[src/rtl/vtg_pkg.sv]
// vtg_pkg: shared timing constants and delay-line record for video_timing_gen.
// 1280x1024@60 raster: line total 1688 pixels, frame total 1066 lines.
// Optional macro VTG_TEST_PATTERN_EN adds a 3-bit colour-bar index to the
// delay-line record.
package vtg_pkg;

  localparam logic [10:0] H_ACTIVE = 11'd1280;
  localparam logic [10:0] H_FP     = 11'd48;
  localparam logic [10:0] H_SYNC   = 11'd112;
  localparam logic [10:0] H_BP     = 11'd248;
  localparam logic [10:0] H_TOTAL  = H_ACTIVE + H_FP + H_SYNC + H_BP;
  localparam logic [10:0] HS_START = H_ACTIVE + H_FP;
  localparam logic [10:0] HS_END   = HS_START + H_SYNC - 11'd1;

  localparam logic [10:0] V_ACTIVE = 11'd1024;
  localparam logic [10:0] V_FP     = 11'd1;
  localparam logic [10:0] V_SYNC   = 11'd3;
  localparam logic [10:0] V_BP     = 11'd38;
  localparam logic [10:0] V_TOTAL  = V_ACTIVE + V_FP + V_SYNC + V_BP;
  localparam logic [10:0] VS_START = V_ACTIVE + V_FP;
  localparam logic [10:0] VS_END   = VS_START + V_SYNC - 11'd1;

`ifdef VTG_TEST_PATTERN_EN
  localparam logic [10:0] BAR_WIDTH = 11'd160;

  typedef struct packed {
    logic       hsync;
    logic       vsync;
    logic       de;
    logic [2:0] bar;
  } dl_rec_t;

  localparam dl_rec_t DL_IDLE = '{hsync: 1'b1, vsync: 1'b1, de: 1'b0, bar: 3'd0};

  // Bar index bits {r,g,b} each expand to a full-scale or zero channel.
  function automatic logic [23:0] bar_rgb(input logic [2:0] idx);
    return {{8{idx[2]}}, {8{idx[1]}}, {8{idx[0]}}};
  endfunction
`else
  typedef struct packed {
    logic hsync;
    logic vsync;
    logic de;
  } dl_rec_t;

  localparam dl_rec_t DL_IDLE = '{hsync: 1'b1, vsync: 1'b1, de: 1'b0};
`endif

  localparam int unsigned DL_W = $bits(dl_rec_t);

endpackage

[src/rtl/video_timing_gen_if.sv]
// video_timing_gen_if: bundle between the timing generator, the wave display
// and the DVI/VGA pins.
//   master (timing gen): drives x, y, valid, vsync and the aligned outputs;
//                        receives pix_en and the display's r_in/g_in/b_in.
//   slave  (environment): the opposite directions.
// Macro VTG_TEST_PATTERN_EN adds tp_sel (colour-bar select).
interface video_timing_gen_if;
  logic        pix_en;
  logic [10:0] x;
  logic [9:0]  y;
  logic        valid;
  logic        vsync;
  logic [7:0]  r_in;
  logic [7:0]  g_in;
  logic [7:0]  b_in;
  logic        hsync_out;
  logic        vsync_out;
  logic        de_out;
  logic [7:0]  r_out;
  logic [7:0]  g_out;
  logic [7:0]  b_out;
`ifdef VTG_TEST_PATTERN_EN
  logic        tp_sel;
`endif

  modport master (
`ifdef VTG_TEST_PATTERN_EN
    input  tp_sel,
`endif
    input  pix_en, r_in, g_in, b_in,
    output x, y, valid, vsync, hsync_out, vsync_out, de_out, r_out, g_out, b_out
  );

  modport slave (
`ifdef VTG_TEST_PATTERN_EN
    output tp_sel,
`endif
    output pix_en, r_in, g_in, b_in,
    input  x, y, valid, vsync, hsync_out, vsync_out, de_out, r_out, g_out, b_out
  );
endinterface

[src/rtl/vtg_delay_line.sv]
// vtg_delay_line: enable-gated shift register, WIDTH bits by DEPTH stages.
// Ports: clk, rst (async, active-high), i_en (shift enable), i_rst_val
// (value loaded into every stage on reset), i_d (input), o_q (output).
// DEPTH=0 is a combinational pass-through.
module vtg_delay_line #(
  parameter int unsigned WIDTH = 1,
  parameter int unsigned DEPTH = 1
) (
  input  logic             clk,
  input  logic             rst,
  input  logic             i_en,
  input  logic [WIDTH-1:0] i_rst_val,
  input  logic [WIDTH-1:0] i_d,
  output logic [WIDTH-1:0] o_q
);

  if (DEPTH == 0) begin : g_pass
    assign o_q = i_d;
  end else begin : g_shift
    logic [WIDTH-1:0] r_sr [DEPTH];

    always_ff @(posedge clk or posedge rst) begin
      if (rst) begin
        for (int unsigned i = 0; i < DEPTH; i++) r_sr[i] <= i_rst_val;
      end else if (i_en) begin
        r_sr[0] <= i_d;
        for (int unsigned i = 1; i < DEPTH; i++) r_sr[i] <= r_sr[i-1];
      end
    end

    assign o_q = r_sr[DEPTH-1];
  end

endmodule

[src/rtl/video_timing_gen.sv]
// video_timing_gen: 1280x1024@60 raster timing and output re-alignment.
// Ports:
//   clk    system clock; all state advances only on bus.pix_en
//   reset  asynchronous, active-high
//   bus    video_timing_gen_if.master: x/y/valid/vsync to the wave display,
//          r_in/g_in/b_in back from it, aligned hsync_out/vsync_out/de_out
//          and blanked r_out/g_out/b_out to the pins.
// Parameter DISPLAY_LATENCY (0..7): strobes from x/y to the matching r_in.
// Macro VTG_TEST_PATTERN_EN: tp_sel replaces rgb with 8 vertical colour bars.
module video_timing_gen
  import vtg_pkg::*;
#(
  parameter int unsigned DISPLAY_LATENCY = 2
) (
  input  logic                      clk,
  input  logic                      reset,
  video_timing_gen_if.master        bus
);

  logic [10:0] r_h, r_v;
  logic [10:0] r_x;
  logic [9:0]  r_y;
  logic        r_valid, r_hs, r_vs;
  logic        r_hso, r_vso, r_de;
  logic [7:0]  r_r, r_g, r_b;
  dl_rec_t     w_dl_in, w_dl_out;
  logic [23:0] w_rgb_src;

  always_ff @(posedge clk or posedge reset) begin
    if (reset) begin
      r_h <= '0;
      r_v <= '0;
    end else if (bus.pix_en) begin
      if (r_h == H_TOTAL - 11'd1) begin
        r_h <= '0;
        r_v <= (r_v == V_TOTAL - 11'd1) ? '0 : r_v + 11'd1;
      end else begin
        r_h <= r_h + 11'd1;
      end
    end
  end

  always_ff @(posedge clk or posedge reset) begin
    if (reset) begin
      r_x     <= '0;
      r_y     <= '0;
      r_valid <= 1'b0;
      r_hs    <= 1'b1;
      r_vs    <= 1'b1;
    end else if (bus.pix_en) begin
      r_x     <= r_h;
      r_y     <= r_v[9:0];
      r_valid <= (r_h < H_ACTIVE) && (r_v < V_ACTIVE);
      r_hs    <= !((r_h >= HS_START) && (r_h <= HS_END));
      r_vs    <= !((r_v >= VS_START) && (r_v <= VS_END));
    end
  end

  assign w_dl_in.hsync = r_hs;
  assign w_dl_in.vsync = r_vs;
  assign w_dl_in.de    = r_valid;
`ifdef VTG_TEST_PATTERN_EN
  assign w_dl_in.bar   = 3'(r_x / BAR_WIDTH);
`endif

  vtg_delay_line #(
    .WIDTH (DL_W),
    .DEPTH (DISPLAY_LATENCY)
  ) u_delay (
    .clk       (clk),
    .rst       (reset),
    .i_en      (bus.pix_en),
    .i_rst_val (DL_IDLE),
    .i_d       (w_dl_in),
    .o_q       (w_dl_out)
  );

`ifdef VTG_TEST_PATTERN_EN
  assign w_rgb_src = bus.tp_sel ? bar_rgb(w_dl_out.bar) : {bus.r_in, bus.g_in, bus.b_in};
`else
  assign w_rgb_src = {bus.r_in, bus.g_in, bus.b_in};
`endif

  // Output register pairs the delayed sync/de with the display's colour,
  // which arrives DISPLAY_LATENCY strobes after its x.
  always_ff @(posedge clk or posedge reset) begin
    if (reset) begin
      r_hso <= 1'b1;
      r_vso <= 1'b1;
      r_de  <= 1'b0;
      r_r   <= '0;
      r_g   <= '0;
      r_b   <= '0;
    end else if (bus.pix_en) begin
      r_hso <= w_dl_out.hsync;
      r_vso <= w_dl_out.vsync;
      r_de  <= w_dl_out.de;
      {r_r, r_g, r_b} <= w_dl_out.de ? w_rgb_src : '0;
    end
  end

  assign bus.x         = r_x;
  assign bus.y         = r_y;
  assign bus.valid     = r_valid;
  assign bus.vsync     = r_vs;
  assign bus.hsync_out = r_hso;
  assign bus.vsync_out = r_vso;
  assign bus.de_out    = r_de;
  assign bus.r_out     = r_r;
  assign bus.g_out     = r_g;
  assign bus.b_out     = r_b;

endmodule

[src/flat_wrapper.sv]
// flat-port wrapper written by rule: the top's interface ports become plain ports
module video_timing_gen_flat import vtg_pkg::*;
#(
  parameter int unsigned DISPLAY_LATENCY = 2
)
  (clk, reset, bus_pix_en, bus_r_in, bus_g_in, bus_b_in, bus_x, bus_y, bus_valid, bus_vsync, bus_hsync_out, bus_vsync_out, bus_de_out, bus_r_out, bus_g_out, bus_b_out);
  video_timing_gen_if bus_i ();
  input  logic clk;
  input  logic reset;
  input wire logic [$bits(bus_i.pix_en)-1:0] bus_pix_en;
  input wire logic [$bits(bus_i.r_in)-1:0] bus_r_in;
  input wire logic [$bits(bus_i.g_in)-1:0] bus_g_in;
  input wire logic [$bits(bus_i.b_in)-1:0] bus_b_in;
  output wire logic [$bits(bus_i.x)-1:0] bus_x;
  output wire logic [$bits(bus_i.y)-1:0] bus_y;
  output wire logic [$bits(bus_i.valid)-1:0] bus_valid;
  output wire logic [$bits(bus_i.vsync)-1:0] bus_vsync;
  output wire logic [$bits(bus_i.hsync_out)-1:0] bus_hsync_out;
  output wire logic [$bits(bus_i.vsync_out)-1:0] bus_vsync_out;
  output wire logic [$bits(bus_i.de_out)-1:0] bus_de_out;
  output wire logic [$bits(bus_i.r_out)-1:0] bus_r_out;
  output wire logic [$bits(bus_i.g_out)-1:0] bus_g_out;
  output wire logic [$bits(bus_i.b_out)-1:0] bus_b_out;
  assign bus_i.pix_en = bus_pix_en;
  assign bus_i.r_in = bus_r_in;
  assign bus_i.g_in = bus_g_in;
  assign bus_i.b_in = bus_b_in;
  assign bus_x = bus_i.x;
  assign bus_y = bus_i.y;
  assign bus_valid = bus_i.valid;
  assign bus_vsync = bus_i.vsync;
  assign bus_hsync_out = bus_i.hsync_out;
  assign bus_vsync_out = bus_i.vsync_out;
  assign bus_de_out = bus_i.de_out;
  assign bus_r_out = bus_i.r_out;
  assign bus_g_out = bus_i.g_out;
  assign bus_b_out = bus_i.b_out;
  video_timing_gen #(.DISPLAY_LATENCY(DISPLAY_LATENCY)) u_core (.clk(clk), .reset(reset), .bus(bus_i));
endmodule
[config.mk]
export PLATFORM = ihp-sg13g2
export DESIGN_NAME = video_timing_gen_flat
export DESIGN_NICKNAME = d
export VERILOG_FILES = /design/src/rtl/vtg_pkg.sv /design/src/rtl/video_timing_gen_if.sv /design/src/rtl/vtg_delay_line.sv /design/src/rtl/video_timing_gen.sv /design/src/flat_wrapper.sv
export SDC_FILE = /design/constraint.sdc
export NUM_CORES = 1
export LEC_CHECK = 0
export BUFFER_PORTS_ARGS = -buffer_cell sg13g2_buf_2
export CAP_MARGIN = 25
export CORE_MARGIN = 17
export CORE_UTILIZATION = 30
export CTS_CLUSTER_DIAMETER = 50
export DETAILED_ROUTE_END_ITERATION = 10
export PLACE_DENSITY_LB_ADDON = 0.15
export SLEW_MARGIN = 20
export SYNTH_ARGS = -nofsm -noshare
export SYNTH_HDL_FRONTEND = slang
export SYNTH_SLANG_ARGS = --single-unit
[constraint.sdc]
create_clock -name clk -period 6.15 [get_ports clk]
set_input_delay 1.23 -clock clk [delete_from_list [all_inputs] [get_ports clk]]
set_output_delay 1.23 -clock clk [all_outputs]
set_load 0.02 [all_outputs]
==> impl_metrics.json, run 1 <==
{
  "status": "complete, but fails checks",
  "failed_checks": "max-fanout violations",
  "final_cell_mix": "dfrbpq_1 (79), buf_2 (76), inv_1 (34)",
  "cts_root_buf": "buf_8",
  "num_antenna_cells": 0,
  "synth_area_per_cell_um2": 22.2,
  "yosysTopAreaCell": "dfrbpq_1",
  "std_cell_rows": 36,
  "syn_inst": 267,
  "dr_wl_metal4_um": 87,
  "path_class": "in -> reg",
  "via_count": 2237,
  "cts_tree": "built",
  "worst_path_most_repeated_cell": "and4_1",
  "skew_ns": 0.00578,
  "maxCapViolCount": 0,
  "critical_path_buf_inv_count": 2,
  "p_switching_mw": 0.252,
  "drtIter0Drc": 160,
  "ys_types": 28,
  "hp-class": "reg -> reg",
  "fmax_mhz": 495,
  "htree_levels": 4,
  "cts_buffers": 17,
  "synth_ff_type": "dfrbpq_1",
  "power_mw": 1.46,
  "clkPwrFrac_pct": 37.9,
  "drtPass1Iterations": 4,
  "hold_viol": 0,
  "dieArea_mm2": 0.0305,
  "viasPerCell": 5.97,
  "grt_pass1_vias": 2540,
  "drv_fanout": 1,
  "layout_commonest_cell": "dfrbpq_1",
  "coreArea_mm2": 0.0191,
  "yosysTopAreaCellShare_pct": 65.3,
  "slew_headroom_pct": 89.9,
  "worst_pin_slew_ns": 0.253,
  "cts_resized": 0,
  "ys_seq_elements": 79,
  "power_frac_seq_pct": 54.5,
  "nets": 403,
  "top_layer_used": "Metal4",
  "drc": 0,
  "multi_input_area_mm2": 0.00175,
  "powerDensity_mw_per_mm2": 196,
  "gp_congestion": 0.475,
  "clk_path_buf_depth": 2,
  "worstPathArrival_ns": 2.19,
  "layout_worst_path_cycle_share_pct": 32.9,
  "postCtsHoldBufs": 0,
  "path_max_fanout": 7,
  "syn_area_mm2": 0.00592,
  "grt_max_degree": 17,
  "crit_slowest_cell": "and4_1",
  "setup_tns_ns": 0,
  "cp_top_family": "simple AND/OR/NAND/NOR gates",
  "cts_setup_buffers": 0,
  "track_usage_pct": 4.88,
  "n_tap_cell": 0,
  "internal-power_mw": 1.20,
  "start_util_pct": 31.1,
  "wl_metal2_um": 4930,
  "cp_data_required_time_ns": 6.32,
  "routed_wl_um": 10400,
  "p_sw_share_pct": 17.3,
  "wl_metal3_um": 5360,
  "clk_latency_ns": 0.29,
  "rsz0062_at_grt": "no",
  "routedWlPerCell_um": 27.7,
  "die_h_um": 175,
  "critPathLaunchType": "primary input",
  "ys_seq_area_share_pct": 65.3,
  "ff_latch_area_mm2": 0.00387,
  "final.min_clock_period_ns": 2.02,
  "layout-drive-gt1-share_pct": 26.4,
  "ys_warn_count": 1,
  "clk_pin_slew_worst_paths_ns": 0.03,
  "io_buffers": 76,
  "fillers": 1166,
  "postRouteAntennaNets": 0,
  "cp-end-kind": "flop",
  "synthTopCellsByArea": "dfrbpq_1 (65%), mux2_1 (8.6%), a22oi_1 (4.4%)",
  "dpl.hpwl_um": 7950,
  "slew_viol_final": 0,
  "cts.sinks": 79,
  "overflow": 0,
  "chipWidth_um": 175,
  "setup_viol": 0,
  "power_leakage_nw": 779,
  "grt_pass1_wl_um": 16700,
  "vdd_drop_max_uv": 3010,
  "syn_to_final_growth_pct": 25.4,
  "syn-num-nets": 294,
  "io_pins": 77,
  "antenna_found_initial": 0,
  "combPwrFrac_pct": 7.6,
  "slowest_delay_ns": 0.24,
  "cp_cell_sequence": "buf_2 > and4_1 > and4_1 > buf_1 > nand4_1 > xnor2_1"
}
-- area by class of cell --
cell class / instances / area share [%]
multi-input combinational: 143 / 23.5
inverter: 33 / 2.42
clock buffer: 17 / 10.1
sequential: 79 / 52.1
clock inverter: 1 / 0.0733
timing repair buffer: 102 / 11.8
-- kinds of logic (layout without fill, tap and decap cells) --
family | count (synthesis) | after routing | share of synthesized area (%)
xor gates and xnor gates | 15 | 15 | 3.68
buffers and inverters | 45 | 153 | 5.18
and+or+nand+nor | 56 | 56 | 9.47
AOI/OAI and AO/OA | 43 | 43 | 7.43
DFF | 79 | 79 | 65.3
muxes | 29 | 29 | 8.91
-- final timing paths --
| kind | end | slack, ns | from | cells past startpoint |
|---|---|---|---|---|
| setup / recovery | u_core.r_v[9] | 4.13 | bus_pix_en | 6 |
| hold / removal | u_core.bus.vsync_out | 0.29 | u_core.u_delay.o_q[1] | 2 |
| setup reg to reg | u_core.r_v[9] | 4.75 | u_core.r_h[6] | 6 |
| hold reg to reg | u_core.bus.vsync_out | 0.29 | u_core.u_delay.o_q[1] | 2 |
| max in group asynchronous | u_core.r_v[1] | 4.15 | reset | 6 |
| min in group asynchronous | u_core.bus.y[8] | 1.23 | reset | 2 |
-- synth_stat cells (5+ instances only) --
library cell,number
a21oi_1,5
a22oi_1,24
and2_1,6
and4_1,6
buf_1,9
dfrbpq_1,79
inv_1,33
mux2_1,28
nand2_1,9
nand3_1,9
nand4_1,8
nor2_1,6
o21ai_1,12
xnor2_1,12
-- layer usage --
metal,vias up,track usage [%]
Metal1,1207,-
Metal2,1012,10.9
Metal3,18,8.77
Metal4,0,0
Metal5,-,0
-- stage by stage --
step	area [µm²]	hold slack [ns]	utilization (%)	worst slack [ns]	cells
CTS	7430	0.295	39.0	4.13	375
global route	7430	0.307	39.0	4.01	375
floorplan	5920	0.268	-	3.34	267
detailed placement	6680	0.285	35.0	3.82	357
global placement	6680	0.280	35.0	3.84	357
finish	7430	0.291	39.0	4.13	375
-- tightest hold or removal path, cell delays in order, from the launching register on --
cell	delay [ns]
dfrbpq_1	0.18
nand2_1	0.04
o21ai_1	0.04
-- registers in the layout (all words and copies together) (netlist names), 3 cells and up --
| register | cells |
|---|---|
| u_core.u_delay.o_q | 3 |
| u_core.bus.r_out | 8 |
| u_core.r_v | 11 |
| u_core.bus.y | 10 |
| u_core.r_h | 11 |
| u_core.bus.g_out | 8 |
| u_core.bus.x | 11 |
| u_core.u_delay.g_shift.r_sr | 3 |
| u_core.bus.b_out | 8 |
-- power by group through the flow --
| stage | logic (mW) | clock network [mW] | registers [mW] |
|---|---|---|---|
| after global placement | 0.113 | 0 | 0.799 |
| after CTS | 0.113 | 0.561 | 0.795 |
| after global routing | 0.122 | 0.582 | 0.800 |
| final | 0.110 | 0.551 | 0.794 |
| after detailed placement | 0.113 | 0 | 0.800 |
| after floorplan | 0.0483 | 0 | 0.813 |
Note: power is estimated with default switching activity, not from simulation.
==> run 2, diff against run 1 <==
- ABC_AREA: unset -> 1
- clock period: 6.15 -> 1.74 ns (I/O delays scaled with it)
==> run 2 against run 1 <==
The run still ends with max-fanout violations unresolved. Routed wire length rose by 12%. Power rose to 3.6 times the previous value. Sequential share of layout area fell by 1.9 points. Clock skew rose by 0.0035 ns. Area after synthesis rose by 3.0%. Utilization fell by 0.14 points. Global-route usage rose by 0.40 points. Critical path depth rose by 1. Cell area rose by 3.8%. Worst hold slack got worse by 0.062 ns. Die area rose by 2.4%. First-iteration DRC count fell by 47%.
==> impl_metrics.json, run 2 <==
{
  "grt_use_metal3_pct": 9.02,
  "grt_pass1_wl_um": 18600,
  "num_antenna_cells": 0,
  "htree_levels": 4,
  "syn-num-nets": 383,
  "setup_viol": 0,
  "n_tap_cell": 0,
  "gr-usage-metal4_pct": 0,
  "cts_buffers": 17,
  "antenna_found_initial": 0,
  "viasPerCell": 5.54,
  "slowest_delay_ns": 0.22,
  "io_pins": 77,
  "postCtsHoldBufs": 0,
  "ys_seq_elements": 79,
  "status": "complete, but fails checks",
  "ys_warn_count": 1,
  "ys_types": 23,
  "skew_ns": 0.00925,
  "die_h_um": 177,
  "cts_tree": "built",
  "synthTopCellsByArea": "dfrbpq_1 (63%), o21ai_1 (6.1%), nand2_1 (5.8%)",
  "synthSimpleGateAreaFrac_pct": 17.3,
  "fillers": 1262,
  "power_leakage_nw": 804,
  "grt_pass1_vias": 2848,
  "drv_fanout": 1,
  "grt_max_degree": 17,
  "path_max_fanout": 4,
  "top_usage_layer": "Metal2",
  "setup_tns_ns": 0,
  "layout-drive-gt1-share_pct": 23.9,
  "cts_setup_buffers": 0,
  "ys_seq_area_share_pct": 63.4,
  "final_cell_mix": "buf_2 (79), dfrbpq_1 (79), inv_1 (61)",
  "start_util_pct": 30.7,
  "rsz0062_at_grt": "no",
  "cp-end-kind": "flop",
  "synth_ff_type": "dfrbpq_1",
  "final_cells": 472,
  "dieArea_mm2": 0.0312,
  "syn_inst": 356,
  "cts_resized": 0,
  "vdd_drop_max_uv": 12400,
  "via_count": 2614,
  "clk_pin_slew_worst_paths_ns": 0.03,
  "failed_checks": "max-fanout violations",
  "crit_slowest_cell": "dfrbpq_1",
  "layout_worst_path_cycle_share_pct": 65.7,
  "track_usage_pct": 5.28,
  "synth-compound-area-share_pct": 9.81,
  "yosysTopAreaCell": "dfrbpq_1",
  "syn_to_final_growth_pct": 26.4,
  "slew_headroom_pct": 86.6,
  "worstPathArrival_ns": 1.31,
  "worst_path_most_repeated_cell": "nand2_1",
  "yosysTopAreaCellShare_pct": 63.4,
  "fmax_mhz": 874,
  "io_buffers": 76,
  "synth_area_per_cell_um2": 17.1,
  "drtPass1Iterations": 4,
  "synth_comb_area_leader": "simple AND/OR/NAND/NOR gates",
  "powerDensity_mw_per_mm2": 682,
  "cp_cell_sequence": "nand2_2 > nor3_1 > nand2_1 > nor3_2 > nand2_1 > nand2_1 > nor2b_2",
  "nets": 500,
  "dpl.hpwl_um": 9120,
  "syn_area_mm2": 0.00610,
  "routed_wl_um": 11600,
  "drc": 0,
  "drtIter0Drc": 85,
  "chipWidth_um": 177,
  "coreArea_mm2": 0.0199,
  "synth.most_common_cell": "dfrbpq_1",
  "critPathLaunchType": "flop",
  "clk_path_buf_depth": 2,
  "worst_pin_slew_ns": 0.336,
  "final.min_clock_period_ns": 1.14,
  "hp-class": "in -> reg",
  "hold_viol": 0,
  "std_cell_rows": 37,
  "hold_depth": 3,
  "overflow": 0,
  "slew_viol_final": 0,
  "routedWlPerCell_um": 24.6,
  "rr_worst_depth": 7,
  "use_metal2_pct": 12.5,
  "cts.sinks": 79,
  "postRouteAntennaNets": 0,
  "maxCapViolCount": 0,
  "synthXorXnorAreaFrac_pct": 2.38,
  "cp_data_required_time_ns": 1.91,
  "path_class": "reg -> reg",
  "gp_congestion": 0.473,
  "clk_latency_ns": 0.30,
  "cts_root_buf": "buf_8",
  "placed_cells": 454,
  "ys_top_cells_by_count": "dfrbpq_1 (79), inv_1 (61), nand2_1 (49), o21ai_1 (41), nor2_1 (34)",
  "reg2reg_slack_ns": 0.60,
  "muxShareOfSynthArea_pct": 0
}
run 2: logic make-up (layout without fill, tap and decap cells):
family                    Yosys count  count (layout)
xor gates and xnor gates           10              10
buffers and inverters              74             190
DFF                                79              79
AOI/OAI and AO/OA                  66              66
and+or+nand+nor                   127             127
run 2: power breakdown:
group	internal [mW]	switching [mW]
sequential	2.70	0.102
clock	1.37	0.579
combinational	0.190	0.312
total	4.26	0.993
run 2: final cells by class:
type / instances / area [µm²] / area share, %
clock buffers: 17 / 749 / 9.72
clock inverters: 1 / 5.44 / 0.0706
inverters: 63 / 352 / 4.56
multi-input cells: 203 / 1800 / 23.4
flip-flops and latches: 79 / 3870 / 50.2
repair buffers: 109 / 934 / 12.1
run 2: critical path: cells and delay by family, from the launching register on:
family	cells	cell delay, ns
simple gates	7	0.81
flops	1	0.22
run 2: metal layers:
metal	routed length [µm]	share of wire, %
Metal2	6030	52
Metal3	5570	48
Metal4	3	0.026
Metal5	0	0
run 2: final timing paths:
kind                             startpoint                        endpoint
hold / removal                  bus_g_in[2]             u_core.bus.g_out[2]
min in group asynchronous             reset             u_core.bus.g_out[5]
setup / recovery              u_core.r_h[0]                  u_core.r_v[10]
setup reg to reg              u_core.r_h[0]                  u_core.r_v[10]
hold reg to reg            u_core.bus.vsync  u_core.u_delay.g_shift.r_sr[4]
max in group asynchronous             reset                 u_core.bus.x[6]
run 2: metrics by stage:
step                      area (µm²)  worst slack (ns)  total power [mW]  utilization [%]  hold WS (ns)
after global routing            7710             0.427              5.46             38.8         0.208
final                           7710             0.596              5.26             38.8         0.229
after floorplan                 6100             0.497              3.12                -         0.268
after CTS                       7710             0.572              5.31             38.8         0.212
after detailed placement        6960             0.345              3.34             35.0         0.280
after global placement          6960             0.369              3.34             35.0         0.278
